[src/rtl/command_transmitter.sv]
// Serialises (command, param) pairs into a byte stream: command byte, then optional LSB-first param bytes.
// Define COMMAND_TX_CHECKSUM_EN to append an XOR checksum byte to every frame.
module command_transmitter #(
  parameter int unsigned PARAM_BYTES    = 4,
  parameter int unsigned PARAM_FLAG_BIT = 7,
  parameter int unsigned QUEUE_DEPTH    = 2
) (
  input  logic                     clock,
  input  logic                     reset,
  input  logic [7:0]               command,
  input  logic [8*PARAM_BYTES-1:0] param,
  input  logic                     command_valid,
  output logic                     command_ready,
  output logic [7:0]               serial_output_data,
  output logic                     serial_output_valid,
  input  logic                     serial_output_ready,
  output logic                     busy
);

  localparam int unsigned PW    = 8 * PARAM_BYTES;
  localparam int unsigned PTR_W = (QUEUE_DEPTH > 1) ? $clog2(QUEUE_DEPTH) : 1;
  localparam int unsigned CNT_W = $clog2(QUEUE_DEPTH + 1);
  localparam int unsigned IDX_W = (PARAM_BYTES > 1) ? $clog2(PARAM_BYTES) : 1;

`ifdef COMMAND_TX_CHECKSUM_EN
  typedef enum logic [1:0] {IDLE, CMD, PARAM, CSUM} state_t;
`else
  typedef enum logic [1:0] {IDLE, CMD, PARAM} state_t;
`endif

  logic [7:0]       q_cmd   [QUEUE_DEPTH];
  logic [PW-1:0]    q_param [QUEUE_DEPTH];
  logic [PTR_W-1:0] wr_ptr, rd_ptr;
  logic [CNT_W-1:0] count, count_n;
  logic             push, pop, nonempty;
  logic [7:0]       head_cmd;
  logic [PW-1:0]    head_param;

  state_t           state, state_n;
  logic [7:0]       data_n;
  logic             valid_n;
  logic [PW-1:0]    param_sh, sh_n;
  logic [IDX_W-1:0] idx, idx_n;
  logic             xfer, last_byte, frame_end, load;

  function automatic logic [PTR_W-1:0] ptr_inc(input logic [PTR_W-1:0] p);
    return (p == PTR_W'(QUEUE_DEPTH - 1)) ? '0 : p + 1'b1;
  endfunction

  assign push       = command_valid && command_ready;
  assign nonempty   = (count != '0);
  assign head_cmd   = q_cmd[rd_ptr];
  assign head_param = q_param[rd_ptr];
  assign xfer       = serial_output_valid && serial_output_ready;
  assign busy       = (state != IDLE) || nonempty;

  always_comb count_n = count + CNT_W'(push) - CNT_W'(pop);

  // Ready is registered from the post-edge occupancy, so a same-cycle pop never admits a push into a full queue.
  always_ff @(posedge clock or posedge reset) begin
    if (reset) begin
      wr_ptr        <= '0;
      rd_ptr        <= '0;
      count         <= '0;
      command_ready <= 1'b1;
    end else begin
      if (push) wr_ptr <= ptr_inc(wr_ptr);
      if (pop)  rd_ptr <= ptr_inc(rd_ptr);
      count         <= count_n;
      command_ready <= (count_n != CNT_W'(QUEUE_DEPTH));
    end
  end

  always_ff @(posedge clock) begin
    if (push) begin
      q_cmd[wr_ptr]   <= command;
      q_param[wr_ptr] <= param;
    end
  end

`ifdef COMMAND_TX_CHECKSUM_EN
  logic [7:0] acc;

  // Accumulates every byte as it is loaded into the output register; cleared by the command load.
  always_ff @(posedge clock or posedge reset) begin
    if (reset)                           acc <= '0;
    else if (load)                       acc <= head_cmd;
    else if (xfer && state_n == PARAM)   acc <= acc ^ data_n;
  end
`endif

  always_comb begin
    state_n   = state;
    data_n    = serial_output_data;
    valid_n   = serial_output_valid;
    sh_n      = param_sh;
    idx_n     = idx;
    pop       = 1'b0;
    last_byte = 1'b0;
    frame_end = 1'b0;
    load      = 1'b0;
    case (state)
      IDLE: load = nonempty;
      CMD: begin
        if (xfer) begin
          if (serial_output_data[PARAM_FLAG_BIT]) begin
            state_n = PARAM;
            idx_n   = '0;
            data_n  = param_sh[7:0];
            sh_n    = param_sh >> 8;
          end else begin
            last_byte = 1'b1;
          end
        end
      end
      PARAM: begin
        if (xfer) begin
          if (idx != IDX_W'(PARAM_BYTES - 1)) begin
            idx_n  = idx + 1'b1;
            data_n = param_sh[7:0];
            sh_n   = param_sh >> 8;
          end else begin
            last_byte = 1'b1;
          end
        end
      end
`ifdef COMMAND_TX_CHECKSUM_EN
      CSUM: if (xfer) frame_end = 1'b1;
`endif
      default: state_n = IDLE;
    endcase

    if (last_byte) begin
`ifdef COMMAND_TX_CHECKSUM_EN
      state_n = CSUM;
      data_n  = acc;
`else
      frame_end = 1'b1;
`endif
    end

    // Chaining the next frame on the final transfer keeps back-to-back frames gap-free.
    if (frame_end) begin
      if (nonempty) begin
        load = 1'b1;
      end else begin
        valid_n = 1'b0;
        state_n = IDLE;
      end
    end

    if (load) begin
      pop     = 1'b1;
      state_n = CMD;
      data_n  = head_cmd;
      valid_n = 1'b1;
      sh_n    = head_param;
      idx_n   = '0;
    end
  end

  always_ff @(posedge clock or posedge reset) begin
    if (reset) begin
      state               <= IDLE;
      serial_output_data  <= '0;
      serial_output_valid <= 1'b0;
      param_sh            <= '0;
      idx                 <= '0;
    end else begin
      state               <= state_n;
      serial_output_data  <= data_n;
      serial_output_valid <= valid_n;
      param_sh            <= sh_n;
      idx                 <= idx_n;
    end
  end

endmodule

[config.mk]
export PLATFORM = ihp-sg13g2
export DESIGN_NAME = command_transmitter
export DESIGN_NICKNAME = d
export VERILOG_FILES = /design/src/rtl/command_transmitter.sv
export SDC_FILE = /design/constraint.sdc
export NUM_CORES = 1
export LEC_CHECK = 0
export BUFFER_PORTS_ARGS = -buffer_cell sg13g2_buf_2
export CORE_MARGIN = 24
export CORE_UTILIZATION = 59
export CTS_CLUSTER_SIZE = 4
export DETAILED_ROUTE_END_ITERATION = 8
export GPL_TIMING_DRIVEN = 0
export PLACE_DENSITY = 0.83
export SLEW_MARGIN = 20
export SYNTH_ARGS = -nofsm -noshare
export SYNTH_HDL_FRONTEND = slang
export SYNTH_SLANG_ARGS = --single-unit
[constraint.sdc]
create_clock -name clock -period 1.5 [get_ports clock]
set_input_delay 0.3 -clock clock [delete_from_list [all_inputs] [get_ports clock]]
set_output_delay 0.3 -clock clock [all_outputs]
set_load 0.01 [all_outputs]
==> summary.txt, run 1 <==
Synthesis
  • Synth warn: 1
  • Mean Syn Cell Area: about 24 um^2
  • Cells after Synth: 450
  • Distinct cells, synth: 28
  • Mapped cell area: ~0.011 mm^2
  • Register area share after synthesis: a little under 60%
  • Synth Register Bits: 130

Final layout
  • Post-route cell area: 0.0130 mm^2
  • Leading cell type in the layout, fill and taps excluded: mux2_1
  • Ant diodes: 0
  • Final #Nets: around 700
  • Area delta synth->final: 20.2%
  • Non-Filler Instances: ~670
  • Share of cells above drive strength 1: a little over a fifth
  • Most frequent cells in the layout: mux2_1, dfrbpq_1, tiehi

GRT
  • Vias in the first global route: around 4,300
  • Initial antenna violation count: 0
  • Global-route wire length before repair: 29,300 um
  • Largest net degree at the start of global routing: 17
  • Gr usage total: around 7.8%
  • Total grt overflow: 0

Critical path
  • Critical path launch point: count[1]$_DFF_PP0_
  • CP Launch Type: flip-flop
  • Type of the worst setup path: reg2reg
  • CP max FO: 8
  • Crit path DAT: about 1.7 ns
  • Crit. End Element: flip-flop
  • R2R setup slack: around 0.09 ns
  • WP data required: ~1.8 ns
  • R2R depth: 10
  • Reg2reg start: count[1]$_DFF_PP0_
  • Reg2reg end: param_sh[22]$_DFFE_PP0P_
  • Crit path capture: param_sh[22]$_DFFE_PP0P_

Detailed routing
  • Drt first pass iters: 4
  • Wirelength, routed: between 15,000 and 20,000 um
  • Routed vias/inst: between 5 and 6
  • Vias: roughly 3,900
  • DR WL/cell: roughly 29 um
  • Antenna-violating nets left: 0
  • # DRC: 0
  • DRT iter0 DRCs: roughly 190

STA
  • Final-report setup violation count: 0
  • Final Cycle Share: ~94%
  • Slew headroom: 87.4%
  • Final Max Slew Viols: 0
  • Post-layout minimum cycle time: 1.41 ns
  • Worst-margin pin slew: 0.316 ns
  • Peak Freq: between 700 and 800 MHz
  • Max-fanout violation count: 1
  • Hold Vio Cnt, Final: 0
  • Clock skew: 0.00844 ns
  • Final WS setup: 0.0902 ns
  • RSZ-0062 raised after global routing: false

Placed design
  • RePlAce Congestion: around 0.49
  • Pre-CTS setup slack: -0.120 ns
  • DP Area: ~0.012 mm^2
  • Cells after DPL: about 620
  • Dpl hpwl: approximately 15,000 um
  • Buffers on Ports: 54

CTS
  • H-Tree Depth: 5
  • CTS Buffer Depth: 3
  • CTS Hold Bufs: 0
  • Clock slew at reported path FFs: around 0.04 ns
  • Clk Latency, worst-skew pair: 0.42 ns
  • Sink Count: 130
  • CTS tree: done
  • CTS Buf Count: a little under 50
  • CTS root buffer: buf_4

Power
  • P_int: between 10 and 15 mW
  • Cell Pwr Density: roughly 1100 mW/mm^2
  • Share of power burned in registers: between 50% and 60%
  • Peak VDD IR: about 17 mV
  • Leakage power: about 410 nW
  • Switching share of total power: about 23%
  • Sw Pwr: around 3.4 mW
  • Combinational group share of total power: about 30%
  • Clk pwr share: 17.4%

Status
  • Failing checks: fanout limit
  • Status: finished with violations

Floorplan
  • Initial Util: about three fifths
  • Well tap count: 0
  • Die Y: 183 um
  • Standard-cell rows: 35
  • Area of the die: 0.0335 mm^2
  • IO Pins: 55
  • Core Area: between 0.015 and 0.02 mm^2
  • Die X: roughly 180 um

Min path
  • Hold WC Path Type: in2reg

Flow run
  • Max-cap violations: 0
==> critical path, stage by stage, from the launching register on <==
cell,delay (ns)
dfrbpq_1,0.17
buf_4,0.08
nor2_2,0.11
o21ai_1,0.07
a221oi_1,0.17
buf_4,0.13
buf_2,0.14
buf_8,0.11
buf_2,0.13
a22oi_1,0.10
nand2_1,0.07
==> Yosys cell counts <==
cell type / n / area [um^2]
buf_8: 10 / 236
nor2b_2: 3 / 38.1
buf_1: 5 / 36.3
nand2b_1: 12 / 109
nor4_1: 1 / 10.9
nor2_2: 1 / 10.9
a21oi_2: 1 / 14.5
buf_2: 9 / 81.6
a21oi_1: 5 / 45.4
nor2b_1: 2 / 18.1
nor2_1: 8 / 58.1
a21o_1: 4 / 50.8
nand3b_1: 1 / 12.7
mux2_1: 150 / 2720
o21ai_1: 16 / 145
nor3_1: 3 / 27.2
a221oi_1: 2 / 29.0
a22oi_1: 18 / 195
tiehi: 1 / 7.26
inv_1: 6 / 32.7
dfrbpq_1: 130 / 6370
and2_1: 3 / 27.2
buf_4: 4 / 58.1
nand2_1: 47 / 341
xor2_1: 2 / 29.0
xnor2_1: 3 / 43.5
nand3_1: 1 / 9.07
nand2_2: 2 / 21.8
==> timing repair <==
action | CTS | global route
setup buffers | 0 | 0
gates resized for setup | 2 | 5
endpoints found under the setup margin | 8 | 22
endpoints found under the hold margin | 0 | 0
==> metrics by stage <==
stage	utilization (%)	TNS [ns]	total power, mW	hold slack, ns
finish	72.6	0	14.6	0.0737
global route	72.6	0	15.3	0.0366
CTS	72.5	0	14.6	0.0544
detailed placement	67.7	-1.52	12.1	0.274
global placement	66.4	-11.99	11.7	0.271
floorplan	-	0	10.8	0.260
==> area by class of cell <==
type | instances | area [um^2]
multi-input combinational | 285 | 3960
buffer | 28 | 412
fill | 711 | 4890
clock inverter | 2 | 10.9
inverter | 6 | 32.7
sequential | 130 | 6370
clock buffer | 49 | 856
tie | 80 | 581
timing repair buffer | 86 | 733
==> power groups by stage <==
| stage | clock network (mW) | logic [mW] | registers [mW] |
|---|---|---|---|
| global placement | 0 | 4.01 | 7.69 |
| finish | 2.54 | 4.35 | 7.71 |
| CTS | 2.56 | 4.35 | 7.72 |
| detailed placement | 0 | 4.30 | 7.77 |
| floorplan | 0 | 3.30 | 7.54 |
| global route | 2.73 | 4.70 | 7.85 |
==> routing by layer <==
| metal | track usage, % | wire (um) | vias up |
|---|---|---|---|
| Metal1 | - | - | 2037 |
| Metal2 | 20.5 | 10600 | 1801 |
| Metal3 | 11.5 | 7670 | 101 |
| Metal4 | 0.174 | 748 | 2 |
| Metal5 | 0 | 8 | - |
==> cells by family after synthesis <==
family	count (synthesis)	share of synthesized area, %
AOI/OAI and AO/OA	46	4.45
xor gates and xnor gates	5	0.673
buffers and inverters	34	4.12
DFF	130	59.1
muxes	150	25.2
other	1	0.0673
and+or+nand+nor	84	6.35
==> how the worst min path moves through the flow <==
stage                     slack, ns                     start                        to  cells past startpoint
final                          0.07                 param[30]  q_param[0][30]$_DFFE_PP_                      2
after global routing           0.04                command[5]     q_cmd[1][5]$_DFFE_PP_                      2
after CTS                      0.05                 param[30]  q_param[0][30]$_DFFE_PP_                      2
after detailed placement       0.27  param_sh[31]$_DFFE_PP0P_  param_sh[23]$_DFFE_PP0P_                      2
after global placement         0.27  param_sh[31]$_DFFE_PP0P_  param_sh[23]$_DFFE_PP0P_                      2
after floorplan                0.26   param_sh[8]$_DFFE_PP0P_   param_sh[0]$_DFFE_PP0P_                      2
==> registers in the layout, summed over array words and instances, names as in the netlist <==
name                 cells
q_param                 64
param_sh                32
q_cmd                   16
serial_output_data       8
count                    2
idx                      2
state                    2
command_ready            1
rd_ptr                   1
serial_output_valid      1
wr_ptr                   1
No activity file was read; power rests on OpenSTA's default activity.
==> run 2, diff against run 1 <==
Settings changed: CORE_MARGIN 24 to not set, CORE_UTILIZATION 59 to 50, PLACE_DENSITY 0.83 to 0.72.
Clock period 1.5 ns to 1.54 ns, I/O delays scaled along.
==> run 2 against run 1 <==
Effect of this change: the flow still finishes with violations (fanout limit); setup slack got worse by 0.013 ns; clock skew grew 0.0031 ns; non-clock buffer count stayed put; via count decreased by 4.8%; count of clock-buffer cells in the layout did not move; clock power up 68%; combinational power decreased by 4%.
==> summary.txt, run 2 (synthesis gave the netlist of run 1 again) <==
Status
  • Status: finished with violations (unchanged)
  • Failing checks: fanout limit (unchanged)

Detailed routing
  • Vias: 3,751 (was 3,941)
  • Antenna-violating nets left: 0 (unchanged)
  • Routed vias/inst: 5.63 (was 5.92)
  • Wirelength, routed: 18,200 um (was 19,000 um)
  • DR WL/cell: 27.3 um (was 28.6 um)
  • Drt first pass iters: 4 (unchanged)
  • DRT iter0 DRCs: 146 (was 192)
  • # DRC: 0 (unchanged)

Placed design
  • Pre-CTS setup slack: -0.102 ns (was -0.120 ns)
  • RePlAce Congestion: 0.471 (was 0.494)
  • Cells after DPL: 615 (unchanged)
  • Dpl hpwl: 13,900 um (was 14,700 um)
  • Buffers on Ports: 54 (unchanged)

Final layout
  • Ant diodes: 0 (unchanged)
  • Area delta synth->final: 26.1% (was 20.2%)
  • Most frequent cells in the layout: mux2_1, dfrbpq_1, tiehi (unchanged)
  • Reg with most FFs: q_param (unchanged)
  • Leading cell type in the layout, fill and taps excluded: mux2_1 (unchanged)
  • Non-Filler Instances: 666 (unchanged)
  • Final #Nets: 710 (unchanged)
  • Max reg flops: 64 (unchanged)
  • Share of cells above drive strength 1: 20.4% (was 21.0%)
  • Largest regs: q_param: 64 flops, param_sh: 32 flops, q_cmd: 16 flops (unchanged)

STA
  • Post-layout minimum cycle time: 1.46 ns (was 1.41 ns)
  • Clock skew: 0.0116 ns (was 0.00844 ns)
  • Setup TNS: 0 ns (unchanged)
  • Slew headroom: 87.6% (was 87.4%)
  • Final-report setup violation count: 0 (unchanged)
  • Worst-margin pin slew: 0.311 ns (was 0.316 ns)
  • Peak Freq: 683 MHz (was 709 MHz)
  • WHS: 0.136 ns (was 0.0737 ns)
  • Final Max Slew Viols: 0 (unchanged)
  • Final Cycle Share: 95.0% (was 94.0%)
  • Max-fanout violation count: 1 (unchanged)
  • Final WS setup: 0.0768 ns (was 0.0902 ns)
  • RSZ-0062 raised after global routing: true (was false)
  • Hold Vio Cnt, Final: 0 (unchanged)

Critical path
  • WP data required: 1.78 ns (was 1.80 ns)
  • Type of the worst setup path: reg2reg (unchanged)
  • Crit path DAT: 1.70 ns (was 1.71 ns)
  • Max stage delay cell, worst path: buf_1 (was dfrbpq_1)
  • Buf+Inv Stages, Crit Path: 3 (was 5)
  • Max incr delay on CP: 0.23 ns (was 0.17 ns)
  • CP delay by family, top: buffers and inverters (unchanged)
  • CP max FO: 8 (unchanged)
  • Crit-path cells: buf_8 > nor2b_2 > nand2_2 > a21oi_2 > buf_8 > buf_1 > mux2_1 > mux2_1 (was buf_4 > nor2_2 > o21ai_1 > a221oi_1 > buf_4 > buf_2 > buf_8 > buf_2 > a22oi_1 > nand2_1)
  • Crit. End Element: flip-flop (unchanged)
  • CP Launch Type: flip-flop (unchanged)

Floorplan
  • Standard-cell rows: 38 (was 35)
  • Die Y: 182 um (was 183 um)
  • Area of the die: 0.0331 mm^2 (was 0.0335 mm^2)
  • IO Pins: 55 (unchanged)
  • Well tap count: 0 (unchanged)
  • Initial Util: 51.3% (was 60.4%)
  • Core Area: 0.0210 mm^2 (was 0.0178 mm^2)
  • Die X: 182 um (was 183 um)

CTS
  • CTS Hold Bufs: 0 (unchanged)
  • CTS Buffer Depth: 3 (unchanged)
  • CTS Buf Count: 49 (unchanged)
  • Post-CTS setup buffer count: 0 (unchanged)
  • Clock slew at reported path FFs: 0.02 ns (was 0.04 ns)
  • CTS root buffer: buf_8 (was buf_4)
  • Clk Latency, worst-skew pair: 0.37 ns (was 0.42 ns)
  • CTS tree: done (unchanged)
  • Sink Count: 130 (unchanged)
  • H-Tree Depth: 5 (unchanged)

GRT
  • Gr usage total: 7.71% (was 7.79%)
  • Largest net degree at the start of global routing: 17 (unchanged)
  • Total grt overflow: 0 (unchanged)
  • Global-route wire length before repair: 28,800 um (was 29,300 um)
  • Vias in the first global route: 4,240 (was 4,260)
  • Initial antenna violation count: 0 (unchanged)

Power
  • Peak VDD IR: 11.5 mV (was 17.5 mV)
  • Share of power burned in registers: 47.0% (was 52.8%)
  • P_int: 12.5 mW (was 11.2 mW)
  • Leakage power: 576 nW (was 410 nW)
  • Clk pwr share: 26.8% (was 17.4%)
  • Combinational group share of total power: 26.2% (was 29.8%)
  • Sw Pwr: 3.50 mW (was 3.37 mW)
  • Total Power: 16.0 mW (was 14.6 mW)
  • Cell Pwr Density: 1170 mW/mm^2 (was 1130 mW/mm^2)
  • Switching share of total power: 21.9% (was 23.1%)

Min path
  • Hold WC Path Type: in2reg (unchanged)

Flow run
  • Max-cap violations: 0 (unchanged)
[run 2: final cells by class]
type / count / area (um^2)
fill: 990 / 7430
sequential: 130 / 6370
multi-input combinational: 285 / 3960
clock buffer: 49 / 1500
timing repair buffer: 86 / 728
tie: 80 / 581
buffer: 28 / 412
inverter: 6 / 32.7
clock inverter: 2 / 10.9
[run 2: power by group through the flow]
stage          Combinational [mW]  Sequential (mW)  Clock (mW)
6_report                     4.19             7.51        4.27
5_1_grt                      4.57             7.66        4.47
4_1_cts                      4.22             7.52        4.31
3_5_place_dp                 4.17             7.55           0
3_3_place_gp                 3.94             7.49           0
2_1_floorplan                3.22             7.35           0
[run 2: what timing repair did]
item,4_1_cts,5_1_grt
gates cloned,0,0
gates resized for setup,1,2
setup endpoints to repair,8,8
[run 2: path summary, 6_finish.rpt]
kind	from	endpoint	slack, ns	cells past startpoint
worst min-delay path	param[28]	q_param[1][28]$_DFFE_PP_	0.14	2
worst min register to register	param_sh[25]$_DFFE_PP0P_	param_sh[17]$_DFFE_PP0P_	0.28	2
max in group asynchronous	reset	param_sh[26]$_DFFE_PP0P_	0.72	5
min in group asynchronous	reset	serial_output_data[7]$_DFFE_PP0P_	0.42	4
worst max-delay path	state[1]$_DFF_PP0_	param_sh[8]$_DFFE_PP0P_	0.08	8
worst max register to register	state[1]$_DFF_PP0_	param_sh[8]$_DFFE_PP0P_	0.08	8
[run 2: stage by stage]
step	utilization, %	instance area, um^2
after floorplan	-	11400
after global placement	56.3	11800
after detailed placement	57.4	12100
after CTS	64.6	13600
after global routing	64.7	13600
final	64.7	13600
[run 2: metal layers]
| layer | vias to the layer above | wire length (um) | part of all wire (%) | track usage, % |
|---|---|---|---|---|
| Metal5 | - | 0 | 0 | 0 |
| Metal4 | 0 | 380 | 2.1 | 0.136 |
| Metal3 | 47 | 7660 | 42 | 11.7 |
| Metal2 | 1658 | 10200 | 56 | 19.9 |
| Metal1 | 2046 | - | - | - |
==> run 3, diff against run 2 <==
Settings changed: MAX_ROUTING_LAYER set to Metal4.
==> run 3 against run 2 <==
Effect of this change: the flow still finishes with violations (fanout limit); first-iteration DRC count grew 10%; utilization unchanged; non-clock buffer count unchanged; cell count unchanged; sequential cell count stayed put; clock power barely moved; combinational power hardly changed; clock skew shrank 0.0073 ns; sequential share of layout area stayed put; maximum frequency up 0.73%; count of clock-buffer cells in the layout did not move; largest cell class unchanged; largest power group unchanged.
==> summary.txt, run 3 (synthesis gave the netlist of run 1 again) <==
Status
  • Status: finished with violations (unchanged)
  • Failing checks: fanout limit (unchanged)

Detailed routing
  • DRT iter0 DRCs: 161 (was 146)
  • DR WL Metal4: 212 um (was 380 um)
  • Drt first pass iters: 4 (unchanged)
  • Wl on Metal2: 10,300 um (was 10,200 um)
  • Routed vias/inst: 5.68 (was 5.63)
  • Wirelength, routed: 18,200 um (about the same)
  • DR WL/cell: 27.4 um (was 27.3 um)
  • Antenna-violating nets left: 0 (unchanged)
  • Vias: 3,782 (was 3,751)
  • # DRC: 0 (unchanged)
  • DR WL Metal3: 7720 um (was 7660 um)

CTS
  • Clk Latency, worst-skew pair: 0.37 ns (about the same)
  • CTS Buffer Depth: 3 (unchanged)
  • CTS root buffer: buf_8 (unchanged)
  • CTS Hold Bufs: 0 (unchanged)
  • H-Tree Depth: 5 (unchanged)
  • Clock slew at reported path FFs: 0.03 ns (was 0.02 ns)
  • CTS Buf Count: 49 (unchanged)
  • CTS tree: done (unchanged)
  • Post-CTS setup buffer count: 0 (unchanged)
  • Sink Count: 130 (unchanged)

Floorplan
  • Die X: 182 um (unchanged)
  • Standard-cell rows: 38 (unchanged)
  • Core Area: 0.0210 mm^2 (unchanged)
  • Initial Util: 51.3% (unchanged)
  • Die Y: 182 um (unchanged)
  • Well tap count: 0 (unchanged)
  • Area of the die: 0.0331 mm^2 (unchanged)
  • IO Pins: 55 (unchanged)

Critical path
  • WP data required: 1.79 ns (was 1.78 ns)
  • Cell count along the critical path: 8 (unchanged)
  • Reg2reg end: param_sh[13]$_DFFE_PP0P_ (was param_sh[8]$_DFFE_PP0P_)
  • R2R depth: 8 (unchanged)
  • Max incr delay on CP: 0.22 ns (was 0.23 ns)
  • CP max FO: 8 (unchanged)
  • Crit-path cells: buf_8 > nor2b_2 > nand2_2 > a21oi_2 > buf_8 > buf_1 > mux2_1 > mux2_1 (unchanged)
  • Crit. End Element: flip-flop (unchanged)
  • Max stage delay cell, worst path: buf_1 (unchanged)
  • R2R setup slack: 0.09 ns (was 0.08 ns)
  • CP delay by family, top: buffers and inverters (unchanged)
  • Reg2reg start: state[1]$_DFF_PP0_ (unchanged)
  • CP Launch Type: flip-flop (unchanged)
  • Crit path DAT: 1.70 ns (about the same)
  • Buf+Inv Stages, Crit Path: 3 (unchanged)
  • Type of the worst setup path: reg2reg (unchanged)

STA
  • Slew headroom: 87.3% (was 87.6%)
  • WHS: 0.139 ns (was 0.136 ns)
  • Setup TNS: 0 ns (unchanged)
  • Post-layout minimum cycle time: 1.45 ns (was 1.46 ns)
  • Max-fanout violation count: 1 (unchanged)
  • Hold Vio Cnt, Final: 0 (unchanged)
  • Final WS setup: 0.0874 ns (was 0.0768 ns)
  • Clock skew: 0.00423 ns (was 0.0116 ns)
  • Worst-margin pin slew: 0.318 ns (was 0.311 ns)
  • Peak Freq: 688 MHz (was 683 MHz)
  • Final-report setup violation count: 0 (unchanged)
  • RSZ-0062 raised after global routing: true (unchanged)
  • Final Cycle Share: 94.3% (was 95.0%)
  • Final Max Slew Viols: 0 (unchanged)

Flow run
  • Max-cap violations: 0 (unchanged)

GRT
  • Global-route wire length before repair: 28,900 um (was 28,800 um)
  • Gr usage total: 10.7% (was 7.71%)
  • Initial antenna violation count: 0 (unchanged)
  • Vias in the first global route: 4,265 (was 4,240)
  • Largest net degree at the start of global routing: 17 (unchanged)
  • Total grt overflow: 0 (unchanged)

Power
  • Cell Pwr Density: 1180 mW/mm^2 (was 1170 mW/mm^2)
  • Peak VDD IR: 11.5 mV (about the same)
  • Leakage power: 576 nW (unchanged)

Placed design
  • Pre-CTS setup slack: -0.102 ns (unchanged)
  • Buffers on Ports: 54 (unchanged)
  • Dpl hpwl: 13,900 um (unchanged)
  • RePlAce Congestion: 0.583 (was 0.471)
  • Cells after DPL: 615 (unchanged)

Min path
  • Hold WC Path Type: in2reg (unchanged)
  • Min-Delay Path Depth: 2 (unchanged)
  • Endpoint, Worst Hold: q_param[0][20]$_DFFE_PP_ (was q_param[1][28]$_DFFE_PP_)
  • Worst Hold Launch: param[20] (was param[28])

Final layout
  • Max reg flops: 64 (unchanged)
  • Area delta synth->final: 26.1% (unchanged)
  • Non-Filler Instances: 666 (unchanged)
  • Post-layout util: 64.7% (unchanged)
  • Most frequent cells in the layout: mux2_1, dfrbpq_1, tiehi (unchanged)
  • Reg with most FFs: q_param (unchanged)
  • Ant diodes: 0 (unchanged)
  • Leading cell type in the layout, fill and taps excluded: mux2_1 (unchanged)
  • Final #Nets: 710 (unchanged)
  • Share of cells above drive strength 1: 20.4% (unchanged)
  • Fillers: 990 (unchanged)
  • Largest regs: q_param: 64 flops, param_sh: 32 flops, q_cmd: 16 flops (unchanged)
==> run 3: final cells by class <==
type	count	area (um^2)	share of cell area, %
multi-input cells	285	3960	29.1
repair buffers	86	728	5.35
plain buffers	28	412	3.03
flip-flops and latches	130	6370	46.8
clock buffers	49	1500	11.1
inverters	6	32.7	0.240
clock inverters	2	10.9	0.0801
tie cells	80	581	4.27
==> run 3: metal layers <==
metal / track usage [%] / part of all wire (%) / vias to the layer above
Metal1: - / - / 2047
Metal5: - / 0 / -
Metal3: 11.5 / 42 / 40
Metal2: 20.3 / 56 / 1695
Metal4: 0.136 / 1.2 / 0
==> run 3: where the power goes <==
part	internal (mW)	total, mW	switching, mW
clock network	3.08	4.27	1.20
logic	2.47	4.21	1.73
registers	6.93	7.51	0.578
==> run 3: worst max path at each step <==
stage	from	endpoint	slack [ns]
after floorplan	reset	command_ready$_DFF_PP1_	0.15
after global placement	reset	param_sh[30]$_DFFE_PP0P_	-0.27
after detailed placement	serial_output_ready	param_sh[22]$_DFFE_PP0P_	-0.10
after CTS	state[1]$_DFF_PP0_	param_sh[19]$_DFFE_PP0P_	0.01
after global routing	state[0]$_DFF_PP0_	param_sh[20]$_DFFE_PP0P_	-0.003
final	state[1]$_DFF_PP0_	param_sh[13]$_DFFE_PP0P_	0.09
==> run 3: worst reg2reg max path, stage by stage, from the launching register on <==
cell,delay (ns)
dfrbpq_1,0.18
buf_8,0.08
nor2b_2,0.16
nand2_2,0.09
a21oi_2,0.14
buf_8,0.12
buf_1,0.22
mux2_1,0.22
mux2_1,0.11
==> run 3: metrics by stage <==
stage	total power, mW	cell area [um^2]
2_1_floorplan	10.6	11400
4_1_cts	16.1	13600
3_5_place_dp	11.7	12100
3_3_place_gp	11.4	11800
5_1_grt	16.7	13600
6_report	16.0	13600
==> run 3: what timing repair did <==
action / CTS / global route
pin swaps: 0 / 0
gates resized for setup: 1 / 2
endpoints found under the setup margin: 8 / 8
